$ cat src/rtl/ps2_rx_if.sv
// Receiver-to-consumer handshake: received byte, done/error pulses and the enable back.
interface ps2_rx_if;
    logic       rx_en;
    logic [7:0] rx_data;
    logic       rx_done_tick;
    logic       frame_err;

    // Receiver side drives the byte and the pulses.
    modport master (
        input  rx_en,
        output rx_data,
        output rx_done_tick,
        output frame_err
    );

    // Consumer side (e.g. keyboard_ctl) drives the enable.
    modport slave (
        output rx_en,
        input  rx_data,
        input  rx_done_tick,
        input  frame_err
    );
endinterface

$ cat src/rtl/ps2_rx.sv
// PS/2 device-to-host receiver: 2-FF synchronisers, ps2_clk deglitch filter,
// 11-bit frame deserialiser with odd-parity/stop check and mid-frame timeout.
module ps2_rx #(
    parameter int unsigned FILTER_LEN     = 8,
    parameter int unsigned TIMEOUT_CYCLES = 10000
) (
    input  logic     clk_i,
    input  logic     rst_ni,
    input  logic     ps2_clk_i,
    input  logic     ps2_data_i,
    ps2_rx_if.master rx_if
);

    localparam int unsigned TmoW = (TIMEOUT_CYCLES > 2) ? $clog2(TIMEOUT_CYCLES) : 1;

    typedef enum logic [1:0] {StIdle, StData, StParity, StStop} state_e;

    logic [1:0]      clk_sync_q;
    logic [1:0]      data_sync_q;
    logic            clk_s;
    logic            data_s;
    logic [7:0]      filt_cnt_q, filt_cnt_d;
    logic            filt_q, filt_d;
    logic            filt_prev_q;
    logic            fall;

    state_e          state_q;
    logic [2:0]      bit_cnt_q;
    logic [TmoW-1:0] tmo_q;
    logic [7:0]      shift_q;
    logic            parity_q;
    logic [7:0]      rx_data_q;
    logic            done_q;
    logic            err_q;

    assign clk_s  = clk_sync_q[1];
    assign data_s = data_sync_q[1];

    // Both lines see the same two-stage delay so data stays aligned with clock edges.
    always_ff @(posedge clk_i) begin
        if (!rst_ni) begin
            clk_sync_q  <= 2'b11;
            data_sync_q <= 2'b11;
        end else begin
            clk_sync_q  <= {clk_sync_q[0], ps2_clk_i};
            data_sync_q <= {data_sync_q[0], ps2_data_i};
        end
    end

    // Filtered clock follows the synchronised clock only after FILTER_LEN equal samples.
    always_comb begin
        filt_cnt_d = 8'd0;
        filt_d     = filt_q;
        if (clk_s != filt_q) begin
            if (filt_cnt_q == 8'(FILTER_LEN - 1)) begin
                filt_d = clk_s;
            end else begin
                filt_cnt_d = filt_cnt_q + 8'd1;
            end
        end
    end

    // Filter state and the delayed copy used for edge detection.
    always_ff @(posedge clk_i) begin
        if (!rst_ni) begin
            filt_cnt_q  <= 8'd0;
            filt_q      <= 1'b1;
            filt_prev_q <= 1'b1;
        end else begin
            filt_cnt_q  <= filt_cnt_d;
            filt_q      <= filt_d;
            filt_prev_q <= filt_q;
        end
    end

    assign fall = filt_prev_q & ~filt_q;

    // Frame FSM with timeout; done/error pulses are registered so they land one cycle after
    // the stop-bit edge.
    always_ff @(posedge clk_i) begin
        if (!rst_ni) begin
            state_q   <= StIdle;
            bit_cnt_q <= 3'd0;
            tmo_q     <= '0;
            shift_q   <= 8'h00;
            parity_q  <= 1'b0;
            rx_data_q <= 8'h00;
            done_q    <= 1'b0;
            err_q     <= 1'b0;
        end else begin
            done_q <= 1'b0;
            err_q  <= 1'b0;
            if (state_q == StIdle) begin
                tmo_q <= '0;
                if (fall && rx_if.rx_en && !data_s) begin
                    state_q   <= StData;
                    bit_cnt_q <= 3'd0;
                end
            end else if (fall) begin
                tmo_q <= '0;
                unique case (state_q)
                    StData: begin
                        shift_q   <= {data_s, shift_q[7:1]};
                        bit_cnt_q <= bit_cnt_q + 3'd1;
                        if (bit_cnt_q == 3'd7) begin
                            state_q <= StParity;
                        end
                    end
                    StParity: begin
                        parity_q <= data_s;
                        state_q  <= StStop;
                    end
                    StStop: begin
                        // Odd parity: data bits plus parity bit must hold an odd count of ones.
                        if (data_s && ((^shift_q) ^ parity_q)) begin
                            rx_data_q <= shift_q;
                            done_q    <= 1'b1;
                        end else begin
                            err_q <= 1'b1;
                        end
                        state_q <= StIdle;
                    end
                    default: state_q <= StIdle;
                endcase
            end else if (tmo_q == TmoW'(TIMEOUT_CYCLES - 1)) begin
                err_q   <= 1'b1;
                state_q <= StIdle;
                tmo_q   <= '0;
            end else begin
                tmo_q <= tmo_q + 1'b1;
            end
        end
    end

    assign rx_if.rx_data      = rx_data_q;
    assign rx_if.rx_done_tick = done_q;
    assign rx_if.frame_err    = err_q;

endmodule

$ cat src/flat_wrapper.sv
// flat-port wrapper written by rule: the top's interface ports become plain ports
module ps2_rx_flat 
#(
    parameter int unsigned FILTER_LEN     = 8,
    parameter int unsigned TIMEOUT_CYCLES = 10000
)
  (clk_i, rst_ni, ps2_clk_i, ps2_data_i, rx_if_rx_en, rx_if_rx_data, rx_if_rx_done_tick, rx_if_frame_err);
  ps2_rx_if rx_if_i ();
  input  logic clk_i;
  input  logic rst_ni;
  input  logic ps2_clk_i;
  input  logic ps2_data_i;
  input wire logic [$bits(rx_if_i.rx_en)-1:0] rx_if_rx_en;
  output wire logic [$bits(rx_if_i.rx_data)-1:0] rx_if_rx_data;
  output wire logic [$bits(rx_if_i.rx_done_tick)-1:0] rx_if_rx_done_tick;
  output wire logic [$bits(rx_if_i.frame_err)-1:0] rx_if_frame_err;
  assign rx_if_i.rx_en = rx_if_rx_en;
  assign rx_if_rx_data = rx_if_i.rx_data;
  assign rx_if_rx_done_tick = rx_if_i.rx_done_tick;
  assign rx_if_frame_err = rx_if_i.frame_err;
  ps2_rx #(.FILTER_LEN(FILTER_LEN), .TIMEOUT_CYCLES(TIMEOUT_CYCLES)) u_core (.clk_i(clk_i), .rst_ni(rst_ni), .ps2_clk_i(ps2_clk_i), .ps2_data_i(ps2_data_i), .rx_if(rx_if_i));
endmodule
$ cat config.mk
export PLATFORM = ihp-sg13g2
export DESIGN_NAME = ps2_rx_flat
export DESIGN_NICKNAME = d
export VERILOG_FILES = /design/src/rtl/ps2_rx_if.sv /design/src/rtl/ps2_rx.sv /design/src/flat_wrapper.sv
export SDC_FILE = /design/constraint.sdc
export NUM_CORES = 1
export LEC_CHECK = 0
export ABC_AREA = 1
export BUFFER_PORTS_ARGS = -buffer_cell sg13g2_buf_2
export CORE_ASPECT_RATIO = 0.7
export CORE_UTILIZATION = 63
export CTS_BUF_LIST = sg13g2_buf_8 sg13g2_buf_16
export DETAILED_ROUTE_END_ITERATION = 8
export GPL_ROUTABILITY_DRIVEN = 0
export PLACE_DENSITY_LB_ADDON = 0.05
export SLEW_MARGIN = 20
export SYNTH_ARGS = -nofsm -noshare
export SYNTH_HDL_FRONTEND = slang
export SYNTH_SLANG_ARGS = --single-unit
$ cat constraint.sdc
create_clock -name clk_i -period 2.3 [get_ports clk_i]
set_clock_uncertainty 0.05 [all_clocks]
set_input_delay 0.46 -clock clk_i [delete_from_list [all_inputs] [get_ports clk_i]]
set_output_delay 0.46 -clock clk_i [all_outputs]
set_load 0.02 [all_outputs]
==> results of run 1 <==
## cells in the final DEF (no fill, tap or decap), drive strengths merged
cell,instances
a21oi,19
a22oi,1
and2,1
and3,1
buf,31
dfrbpq,52
inv,36
nand2,19
nand2b,5
nand3,8
nand4,2
nor2,43
nor2b,5
nor3,33
nor4,2
o21ai,16
tiehi,52
xnor2,7
xor2,2
## area by class of cell
class                   instances  area share
clock buffers                   9      0.0424
clock inverters                 4     0.00435
inverters                      32      0.0373
multi-input cells             164       0.294
flip-flops and latches         52       0.509
tie cells                      52      0.0754
repair buffers                 22      0.0370
## per-stage QoR
step	setup WS [ps]	power, W	utilization	cell area [sq um]
final	777	0.00187	0.795	5000
after global routing	602	0.00193	0.795	5000
after CTS	780	0.00187	0.795	5000
after detailed placement	794	0.00137	0.758	4770
after global placement	902	0.00137	0.758	4770
after floorplan	972	0.00135	-	4640
## sequential cells by signal, summed over array words and instances, names as in the netlist, 2 cells and up
name and cells:
u_core.state_q 2, u_core.clk_sync_q 2, u_core.tmo_q 14, u_core.filt_cnt_q 8
u_core.bit_cnt_q 3, u_core.data_sync_q 2, u_core.shift_q 8, u_core.rx_if.rx_data 8
## worst register-to-register path, stage by stage, from the launching register on
cell	delay (ps)
sg13g2_dfrbpq_1	240
sg13g2_inv_8	40
sg13g2_nor3_2	170
sg13g2_nand3_1	180
sg13g2_nor3_2	150
sg13g2_nand3_1	180
sg13g2_nor3_2	180
sg13g2_nand3_1	120
sg13g2_nand2_1	70
sg13g2_nor2b_2	30
## final timing paths
check,slack [ps],to,depth (start not counted),start
worst max-delay path,780,u_core.tmo_q[13],9,u_core.tmo_q[2]
worst min-delay path,210,u_core.clk_sync_q[1],1,u_core.clk_sync_q[0]
worst max register to register,780,u_core.tmo_q[13],9,u_core.tmo_q[2]
worst min register to register,210,u_core.clk_sync_q[1],1,u_core.clk_sync_q[0]
## per-layer routing
| layer | part of all wire | vias up |
|---|---|---|
| Metal5 | 0 | - |
| Metal3 | 0.51 | 11 |
| Metal1 | - | 974 |
| Metal2 | 0.49 | 734 |
| Metal4 | 0.0094 | 0 |
## cells by family (layout without fill, tap and decap cells)
| family | Yosys count | count (layout) | share of synthesized area |
|---|---|---|---|
| other | 1 | 52 | 0.00170 |
| XOR/XNOR | 9 | 9 | 0.0306 |
| AND/OR/NAND/NOR | 119 | 119 | 0.238 |
| buffers and inverters | 39 | 67 | 0.0557 |
| AO/OA/AOI/OAI | 36 | 36 | 0.0770 |
| flip-flops | 52 | 52 | 0.597 |
## power groups by stage
| stage | combinational [W] | sequential [W] | clock, W |
|---|---|---|---|
| after global placement | 0.000101 | 0.00127 | 0 |
| after global routing | 0.000125 | 0.00126 | 0.000546 |
| after CTS | 0.000103 | 0.00126 | 0.000512 |
| after floorplan | 0.0000813 | 0.00127 | 0 |
| final | 0.000107 | 0.00126 | 0.000501 |
| after detailed placement | 0.000103 | 0.00127 | 0 |
==> results summary, run 1 <==
The number of placed instances, taps included is 322. On the critical path the largest part of the delay comes from simple AND/OR/NAND/NOR gates. The total iterations of the first detailed-routing run is 4.

The footprint of the multi-input gates is approximately 1500 sq um. The height of the die is 104 um. The min-delay analysis places its worst path in the category reg -> reg.

The minimum clock period is 1520 ps. Max-cap violations in this run came to 0. The number of instances resized during post-cts repair came out at 0. The sequential element share of the synthesized area came out at 0.597.

The proportion of power drawn by flip-flops and latches came out at 0.675. In this run the power density over the cells is between 300 and 400 nW/um^2. The area growth from synthesis to layout is 17.3%. In the global route stage, overall resource usage came out at 0.0623.

The routed wire length per instance is 16.8 um. The clock reaches the later pin of the worst-skew pair after around 170 ps. On the final layout, the worst hold slack is approximately 210 ps.

Of the total power, the clock network draws 0.268. The worst ir drop on vdd came out at ~4.2 mV. The biggest fanout along the worst timing path came out at 6. Of the cells placed in the final design, the portion with a size suffix greater than 1 is 0.0925. The number of cells in the finished layout apart from fillers is 335. The highest clock rate came out at 0.657 GHz. For this floorplan the total number of well-tap instances is 0.

The share of total power dissipated in combinational logic is 0.057. The maximum level of the CTS H-tree is 3. The top-level I/O count came out at 15. Counting along the longest clock path gives a buffer depth of 2. For the pin with the worst max-slew slack, the measured transition is ~310 ps. The worst endpoint data arrival time is 1530 ps. The detail route stage leaves a number of antenna-violating nets equal to 0.

The critical path class is reg -> reg. Setup repair after global routing left no endpoint under its margin. The static power due to leakage is 104 nW. Traced cell by cell, the critical path runs through inv_8 -> nor3_2 -> nand3_1 -> nor3_2 -> nand3_1 -> nor3_2 -> nand3_1 -> nand2_1 -> nor2b_2. The number of buffers inserted by hold repair at cts came out at 0. The max-fanout violation count is 0. The global-route congestion overflow total is 0. The total negative slack for setup checks is 0 ps.

In the finished design, the share of the clock period the worst path needs comes to 0.662. The biggest cell delay along the critical path came out at roughly 240 ps. Entering global routing, the biggest net connects 9 pins.

The most common cell in the synthesized netlist is sg13g2_dfrbpq_1. The number of DRC violations after detailed routing came out at 0. The analysis attributes to net switching a power of 0.000299 W. TritonCTS built the clock tree.

In the global route stage, Metal3 resource usage came out at 0.113. The flop and latch count out of synthesis came out at 52. The hold violation total from the final report is 0.

The max-slew violation total from the final report came out at 0. The number of buffers and inverters on the critical path came out at 1. The Metal2 wire length is 2730 um. The Metal3 routed wirelength came out at 2840 um. The fraction of Metal4 tracks used by global routing came out at 0. The post-synthesis instance area came out at roughly 4300 sq um. The worst setup path is captured at a flip-flop. The die covers 13800 sq um. Among all flip-flop cells after synthesis, the most frequent one is sg13g2_dfrbpq_1. The clock slew seen by the registers of the worst setup and hold paths came out at 30 ps. The initial cell density of the core came out at 0.678.

The cell sitting at the root of the clock tree is a sg13g2_buf_8. The number of antenna diodes in the final layout is 0. Of the total power, the share spent switching nets is 0.160. The mean cell area of the mapped netlist came out at 16.7 sq um. After technology mapping, the gate count stands at 256.

The number of buffers added by the clock tree synthesis step is 9. The number of violations reported at the end of detailed-routing iteration 0 is 74. By area the synthesized netlist is led by sg13g2_dfrbpq_1, sg13g2_nor2_1, sg13g2_nor3_1. Summed over all instances, the cell type with the most area after synthesis is sg13g2_dfrbpq_1. The number of nets in the finished design is approximately 340.

The horizontal die dimension is 133 um. The number of antenna violations at the first check in global routing is 0. Wires add up to 5620 um.

The largest individual stage delay along the critical path comes from the cell sg13g2_dfrbpq_1. The required time of the worst setup path is around 2300 ps. The via count of the first global-routing pass was 1850. After detailed routing, the Metal4 layer carries 53 um of wire.

The total number of yosys warnings is 1. The via count normalized by instance count came out at 5.13. The number of rows created at floorplan came out at 17. The layer flagged by global routing as most heavily used is Metal2. The worst setup path is launched from a flip-flop. Summed over all nets, the half-perimeter wirelength after detailed placement is 4320 um. The tree built by TritonCTS fans out to 52 sinks.

The synthesized netlist contains 23 unique library cells. The total via count in the routed design came out at between 1500 and 2000. The count of endpoints failing setup in the final report came out at 0. Counting the fill cells in the layout gives 269.

The Metal2 layer usage reported by global route is 0.139. The count of buffers added by post-CTS timing repair for setup is 0. The number of buffers inserted by port buffering came out at 14. Measured against its own limit, the worst slew margin works out to 0.875. Internal power comes to 0.00157 W. Ranked by instance count, the synthesized netlist is headed by sg13g2_dfrbpq_1, sg13g2_nor2_1, sg13g2_inv_1. The flow ran to the end, and the final reports show no timing, DRC or antenna violations. The portion of synthesized cell area occupied by the leading cell type is 0.597. The wire length of the first global-routing pass came out at 9730 um. The area occupied by registers came out at about 2500 sq um. The area of the core is 6290 sq um.
(Power assumes the default switching activity.)
==> run 2, diff against run 1 <==
CORE_UTILIZATION = 59   (was 63)
clock period = 1.42 ns   (was 2.3 ns; I/O delays follow)
==> run 2 against run 1 <==
  * Non-clock buffer count grew 10
  * Maximum frequency is 14% higher
  * Final cell count is 3.0% higher
  * Worst hold slack got worse by 1.1 ps
  * Via count rose by 4.2%
  * Largest cell class unchanged
  * Largest power group unchanged
==> results summary, run 2 (synthesized netlist as in run 1, its figures left out) <==
The routed wire length came out at 6180 um (was 5620 um). The most utilized layer in the global route result was Metal2 (unchanged). The via count of the first global-routing pass is 1840 (was 1850).

The post-placement setup slack is 76.0 ps (was 794 ps). The via count normalized by instance count is 5.19 (was 5.13). The growth of design area from synthesis to finish is 19.4% (was 17.3%). The fraction of final layout cells with drive strength greater than 1 is 0.107 (was 0.0925). The number of violations reported at the end of detailed-routing iteration 0 came out at 60 (was 74). RSZ-0062 raised after global routing: true (was false). The final HPWL from detailed placement is 4740 um (was 4320 um). The minimum clock period is 1330 ps (was 1520 ps). The required time of the worst setup path was 1430 ps (was 2310 ps). The routed wire length per instance is 17.9 um (was 16.8 um). The number of buffers inserted by port buffering came out at 14 (unchanged). The total iterations of the first detailed-routing run came out at 5 (was 4).

The normalized max-slew margin is 0.881 (was 0.875). The antenna diode instance count came out at 0 (unchanged). The buffer cell driving the clock tree root is sg13g2_buf_8 (unchanged). The critical path class is reg -> reg (unchanged). The most flop-heavy register is u_core.tmo_q (unchanged).

The number of max-cap violations came out at 0 (unchanged). The number of nets in the finished design came out at 348 (was 338). The number of clock sinks came out at 52 (unchanged). The worst ir drop on vdd came to 5.78 mV (was 4.18 mV). The max-slew violation total from the final report was 0 (unchanged). The library cell used most frequently in the layout, excluding fill and tap cells, is sg13g2_tiehi. The number of antenna violations at the first check in global routing was 0 (unchanged).

The clock insertion delay at the later pin of the skew report is 170 ps (about the same). The global-route Metal3 utilization is 0.106 (was 0.113). The kind of end point of the critical path is a flip-flop (unchanged).

The area of the core is 6890 sq um (was 6290 sq um). The global-route congestion overflow total is 0 (unchanged). The max-fanout violation count is 0 (unchanged). The inserted tap cell count is 0 (unchanged).

The maximum level of the CTS H-tree came out at 3 (unchanged). The post-layout utilization of the core came to 0.739 (was 0.795). The initial cell density of the core is 0.619 (was 0.678). The worst path setup slack after routing is 88.1 ps (was 777 ps).

The post-route clock period utilization is 0.938 (was 0.662). The pin count of the biggest net entering global routing came out at 9 (unchanged). The number of rows created at floorplan is 18 (was 17). The die outline area came out at 14500 sq um (was 13800 sq um). The biggest fanout along the worst timing path is 4 (was 6). The actual slew at the worst max-slew pin is 297 ps (was 314 ps). The height of the die came to 106 um (was 104 um). The total via count in the routed design came to 1791 (was 1719). The static power due to leakage came to 136 nW (was 104 nW).

The type of the worst min-delay path is reg -> reg (unchanged). The number of buffers on the longest clock path is 2 (unchanged). The top-level I/O count came out at 15 (unchanged). The clock slew seen by the registers of the worst setup and hold paths came out at 30 ps (about the same). The number of buffers inserted by hold repair at cts came to 0 (unchanged). The horizontal die dimension came out at 137 um (was 133 um). The all-layer global routing usage came to 0.0635 (was 0.0623). The fraction of Metal4 tracks used by global routing came out at 0.00131 (was 0). The number of buffers added by the clock tree synthesis step came out at 9 (unchanged).

The number of DRC violations after detailed routing is 0 (unchanged). The TritonCTS clock tree is done (unchanged). The Metal2 layer usage reported by global route came to 0.152 (was 0.139). The count of endpoints failing setup in the final report is 0 (unchanged). The count of nets left with antenna violations after detail routing is 0 (unchanged). Most frequent cells in the layout: sg13g2_tiehi, sg13g2_dfrbpq_1, sg13g2_nor2_1, sg13g2_inv_1, sg13g2_nor3_1 (was sg13g2_dfrbpq_1, sg13g2_tiehi, sg13g2_nor2_1, sg13g2_inv_1, sg13g2_nor3_1). The number of flip-flops under the largest register name is 14 (unchanged). The wire length of the first global-routing pass was 9960 um (was 9730 um). The total negative slack for setup checks was 0 ps (unchanged). The worst endpoint data arrival time came out at 1340 ps (was 1530 ps). The hold violation total from the final report is 0 (unchanged). The highest clock rate is 0.751 GHz (was 0.657 GHz). Status: completed (unchanged). The critical path startpoint category is a flip-flop (unchanged). The power density of the placed cells is 596 nW/um^2 (was 373 nW/um^2).
run 2: metrics by stage:
stage	std cells	power (W)	hold WS [ps]	cell area, sq um
after CTS	341	0.00305	209	5050
after global placement	328	0.00222	207	4820
after global routing	345	0.00314	206	5090
final	345	0.00303	211	5090
after detailed placement	328	0.00223	207	4820
after floorplan	307	0.00218	196	4640
run 2: report_power, final:
group,switching [W],internal [W]
logic,0.000125,0.0000508
clock network,0.000341,0.000474
registers,0.0000241,0.00202
total,0.000490,0.00254
run 2: worst max-delay path, stage by stage, from the launching register on:
cell	delay, ps
sg13g2_dfrbpq_1	240
sg13g2_inv_8	40
sg13g2_nor3_2	100
sg13g2_nand3_1	170
sg13g2_nor3_2	110
sg13g2_nand3_1	150
sg13g2_nor3_2	170
sg13g2_nand2_2	90
sg13g2_nand2_2	40
sg13g2_nor2b_2	90
run 2: cell type report:
type	instances	area [sq um]
repair buffers	32	267
clock inverters	4	21.8
fillers	322	1800
flip-flops and latches	52	2550
tie cells	52	377
inverters	32	189
clock buffers	9	212
multi-input cells	164	1470
run 2: routing by layer:
| layer | vias to the layer above | part of all wire | wire, um |
|---|---|---|---|
| Metal1 | 1005 | - | - |
| Metal2 | 761 | 0.53 | 3280 |
| Metal3 | 20 | 0.46 | 2810 |
| Metal4 | 5 | 0.012 | 73 |
| Metal5 | - | 0.0019 | 12 |
run 2: worst paths after layout:
path / start / end / slack (ps) / depth (start not counted)
worst max-delay path: u_core.tmo_q[2] / u_core.tmo_q[13] / 90 / 9
worst min-delay path: u_core.tmo_q[0] / u_core.tmo_q[0] / 210 / 1
worst max register to register: u_core.tmo_q[2] / u_core.tmo_q[13] / 90 / 9
worst min register to register: u_core.tmo_q[0] / u_core.tmo_q[0] / 210 / 1
run 2: repair_timing:
item	in CTS	in global routing
endpoints found under the setup margin	0	17
resized for setup	0	6
setup buffers	0	4
==> run 3, diff against run 2 <==
--- a/config.mk
+++ b/config.mk
@@ -13,5 +13,5 @@
 export DETAILED_ROUTE_END_ITERATION = 8
 export GPL_ROUTABILITY_DRIVEN = 0
-export PLACE_DENSITY_LB_ADDON = 0.05
+export PLACE_DENSITY = 0.87
 export SLEW_MARGIN = 20
 export SYNTH_ARGS = -nofsm -noshare
==> constraint.sdc (replaced) <==
create_clock -name clk_i -period 1.42 [get_ports clk_i]
set_clock_uncertainty 0.05 [all_clocks]
set_input_delay 0.142 -clock clk_i [delete_from_list [all_inputs] [get_ports clk_i]]
set_output_delay 0.142 -clock clk_i [all_outputs]
set_load 0.02 [all_outputs]
==> run 3 against run 2 <==
  * Sequential cell count unchanged
  * Sequential share of layout area increased by 0.27 points
  * Sequential power about the same
  * Combinational power increased by 3%
  * Via count increased by 0.28%
  * Worst setup slack improved by 2.7 ps
  * Clock power decreased by 0.6%
  * Register-to-register slack about the same
  * Core utilization decreased by 0.50 points
==> results summary, run 3 (synthesized netlist as in run 1, its figures left out) <==
Status: completed (unchanged). The max-fanout violation count is 0 (unchanged). The most common library cell in the layout ignoring fill and taps is sg13g2_tiehi (unchanged). The top-level I/O count came out at 15 (unchanged).

The count of endpoints failing setup in the final report is 0 (unchanged). The inserted tap cell count is 0 (unchanged). The area occupied by registers is 2550 sq um (about the same). The summed area of non-filler cells in the final layout is 5060 sq um (was 5090 sq um). The most flop-heavy register was u_core.tmo_q (unchanged). The net switching component of the power is 0.000493 W (was 0.000490 W).

The fraction of Metal4 tracks used by global routing came to 0 (was 0.00131). The biggest fanout along the worst timing path is 7 (was 4). The number of buffers added by the clock tree synthesis step came to 9 (unchanged). The biggest cell delay along the critical path is 240 ps (about the same). The cell repeated most along the worst path is sg13g2_xnor2_1 (was sg13g2_nor3_2). The growth of design area from synthesis to finish came to 18.6% (was 19.4%). The power density of the placed cells is 600 nW/um^2 (was 596 nW/um^2). The total iterations of the first detailed-routing run came out at 4 (was 5). The fraction of final layout cells with drive strength greater than 1 is 0.115 (was 0.107). The number of rows created at floorplan is 18 (unchanged).

The Metal2 layer usage reported by global route is 0.163 (was 0.152). The height of the die is 106 um (unchanged). The die outline area is 14500 sq um (unchanged). The total via count in the routed design is 1796 (was 1791). The global-route Metal3 utilization was 0.106 (about the same). The number of buffers inserted by port buffering is 14 (unchanged). The initial cell density of the core came out at 0.619 (unchanged). The pin count of the biggest net entering global routing came to 9 (unchanged).

Cells along the critical path: xnor2_1 -> xnor2_1 -> xnor2_1 -> xnor2_1 -> nand3_1 -> buf_2 -> nor2_1 -> nor3_1 (was inv_8 -> nor3_2 -> nand3_1 -> nor3_2 -> nand3_1 -> nor3_2 -> nand2_2 -> nand2_2 -> nor2b_2). The clock slew seen by the registers of the worst setup and hold paths is 30 ps (about the same). The required time of the worst setup path came out at 1420 ps (was 1430 ps). The number of clock sinks is 52 (unchanged). The placement-stage cell area was 4790 sq um (was 4820 sq um). The max-slew violation total from the final report is 0 (unchanged).

The area of the core came out at 6890 sq um (unchanged). The hold violation total from the final report is 0 (unchanged). The number of DRC violations after detailed routing came out at 0 (unchanged). The slowest library cell on the worst path is sg13g2_dfrbpq_1 (unchanged). The share of total power in the clock network was 0.267 (was 0.269). The number of max-cap violations is 0 (unchanged). The all-layer global routing usage is 0.0656 (was 0.0635). The worst ir drop on vdd came out at 2.73 mV (was 5.78 mV).

The post-route clock period utilization is 0.936 (was 0.938). The routed wire length came out at 6220 um (was 6180 um). The normalized max-slew margin was 0.886 (was 0.881). The actual slew at the worst max-slew pin came out at 285 ps (was 297 ps). The wire length of the first global-routing pass came out at 10300 um (was 9960 um). The number of violations reported at the end of detailed-routing iteration 0 came to 102 (was 60). The number of antenna violations at the first check in global routing came out at 0 (unchanged). The kind of end point of the critical path is a flip-flop (unchanged). The most utilized layer in the global route result is Metal2 (unchanged).

The type of the worst min-delay path is in -> reg (was reg -> reg). The footprint of the multi-input gates came out at 1490 sq um (was 1470 sq um). The routed wire length per instance came out at 18.4 um (was 17.9 um).

The setup slack on the worst flop-to-flop path came to 90 ps (about the same). Most frequent cells in the layout: sg13g2_tiehi, sg13g2_dfrbpq_1, sg13g2_nor2_1, sg13g2_inv_1, sg13g2_nor3_1 (unchanged). The antenna diode instance count is 0 (unchanged). The number of cells in the finished layout apart from fillers came out at 339 (was 345).

The count of fill cells added during filler insertion was 324 (was 322). The number of buffers on the longest clock path came to 2 (unchanged). The TritonCTS clock tree is done (unchanged). The combinational cell fraction of total power is 0.060 (was 0.058). The proportion of power drawn by flip-flops and latches came out at 0.673 (about the same). The worst endpoint data arrival time came out at 1330 ps (was 1340 ps). The buffer cell driving the clock tree root is sg13g2_buf_8 (unchanged).

The switching share of power is 0.163 (was 0.162). The horizontal die dimension came out at 137 um (unchanged). The count of nets left with antenna violations after detail routing was 0 (unchanged). The minimum clock period is 1330 ps (about the same). The critical path startpoint category is a flip-flop (unchanged).

The highest clock rate came to 0.752 GHz (was 0.751 GHz). The static power due to leakage is 137 nW (was 136 nW). The internal power summed over all cells came to 0.00254 W (about the same). The clock insertion delay at the later pin of the skew report is 180 ps (was 170 ps). The critical path class is reg -> reg (unchanged). The global-route congestion overflow total is 0 (unchanged). The worst hold slack came out at 74.0 ps (was 211 ps). The final HPWL from detailed placement is 4790 um (was 4740 um). The number of placed instances, taps included came out at 324 (was 328). The maximum level of the CTS H-tree came out at 3 (unchanged). The via count normalized by instance count came out at 5.30 (was 5.19). The via count of the first global-routing pass is 1799 (was 1840). The number of nets in the finished design came to 342 (was 348).

The number of flip-flops under the largest register name came out at 14 (unchanged). The sum of internal, switching and leakage power is 0.00304 W (was 0.00303 W). The number of buffers inserted by hold repair at cts came out at 0 (unchanged).
==> run 3: cell count changes in the layout (fill, tap and decap cells not counted), sizes merged <==
| cell | change |
|---|---|
| buf | -6 |
==> run 3: stage by stage <==
stage	setup slack [ps]	utilization	TNS, ps
floorplan	91.9	-	0
global placement	95.8	0.695	0
detailed placement	8.76	0.695	0
CTS	70.5	0.729	0
global route	-22.9	0.734	-22.9
finish	90.8	0.734	0
==> run 3: worst paths after layout <==
| check | end | from | cells after the start |
|---|---|---|---|
| worst min register to register | u_core.clk_sync_q[1] | u_core.clk_sync_q[0] | 1 |
| worst min-delay path | u_core.clk_sync_q[0] | ps2_clk_i | 2 |
| worst max-delay path | u_core.rx_if.rx_data[1] | u_core.shift_q[7] | 8 |
| worst max register to register | u_core.rx_if.rx_data[1] | u_core.shift_q[7] | 8 |
==> run 3: layout make-up <==
cell class	count	area share
flip-flops and latches	52	0.504
multi-input cells	164	0.295
tie cells	52	0.0746
repair buffers	26	0.0430
clock buffers	9	0.0420
inverters	32	0.0373
clock inverters	4	0.00430
==> run 3: layer usage <==
| metal | part of all wire | up-vias | wire length (um) |
|---|---|---|---|
| Metal1 | - | 986 | - |
| Metal2 | 0.54 | 776 | 3360 |
| Metal3 | 0.44 | 34 | 2710 |
| Metal4 | 0.024 | 0 | 150 |
| Metal5 | 0 | - | 0 |
==> run 3: power groups by stage <==
stage | logic, W | clock network (W) | registers [W]
2_1_floorplan | 0.000132 | 0 | 0.00205
3_3_place_gp | 0.000163 | 0 | 0.00205
3_5_place_dp | 0.000174 | 0 | 0.00206
4_1_cts | 0.000174 | 0.000835 | 0.00204
5_1_grt | 0.000211 | 0.000886 | 0.00204
6_report | 0.000182 | 0.000811 | 0.00204
==> run 3: critical path: cells and delay by family, from the launching register on <==
kind | cells | cell delay, ps
flops | 1 | 240
buf+inv | 1 | 140
simple gates | 3 | 300
xor+xnor | 4 | 470
==> run 3: repair_timing <==
action | 4_1_cts | 5_1_grt
endpoints found under the setup margin | 1 | 11
setup buffers | 0 | 2
gates resized for setup | 1 | 5
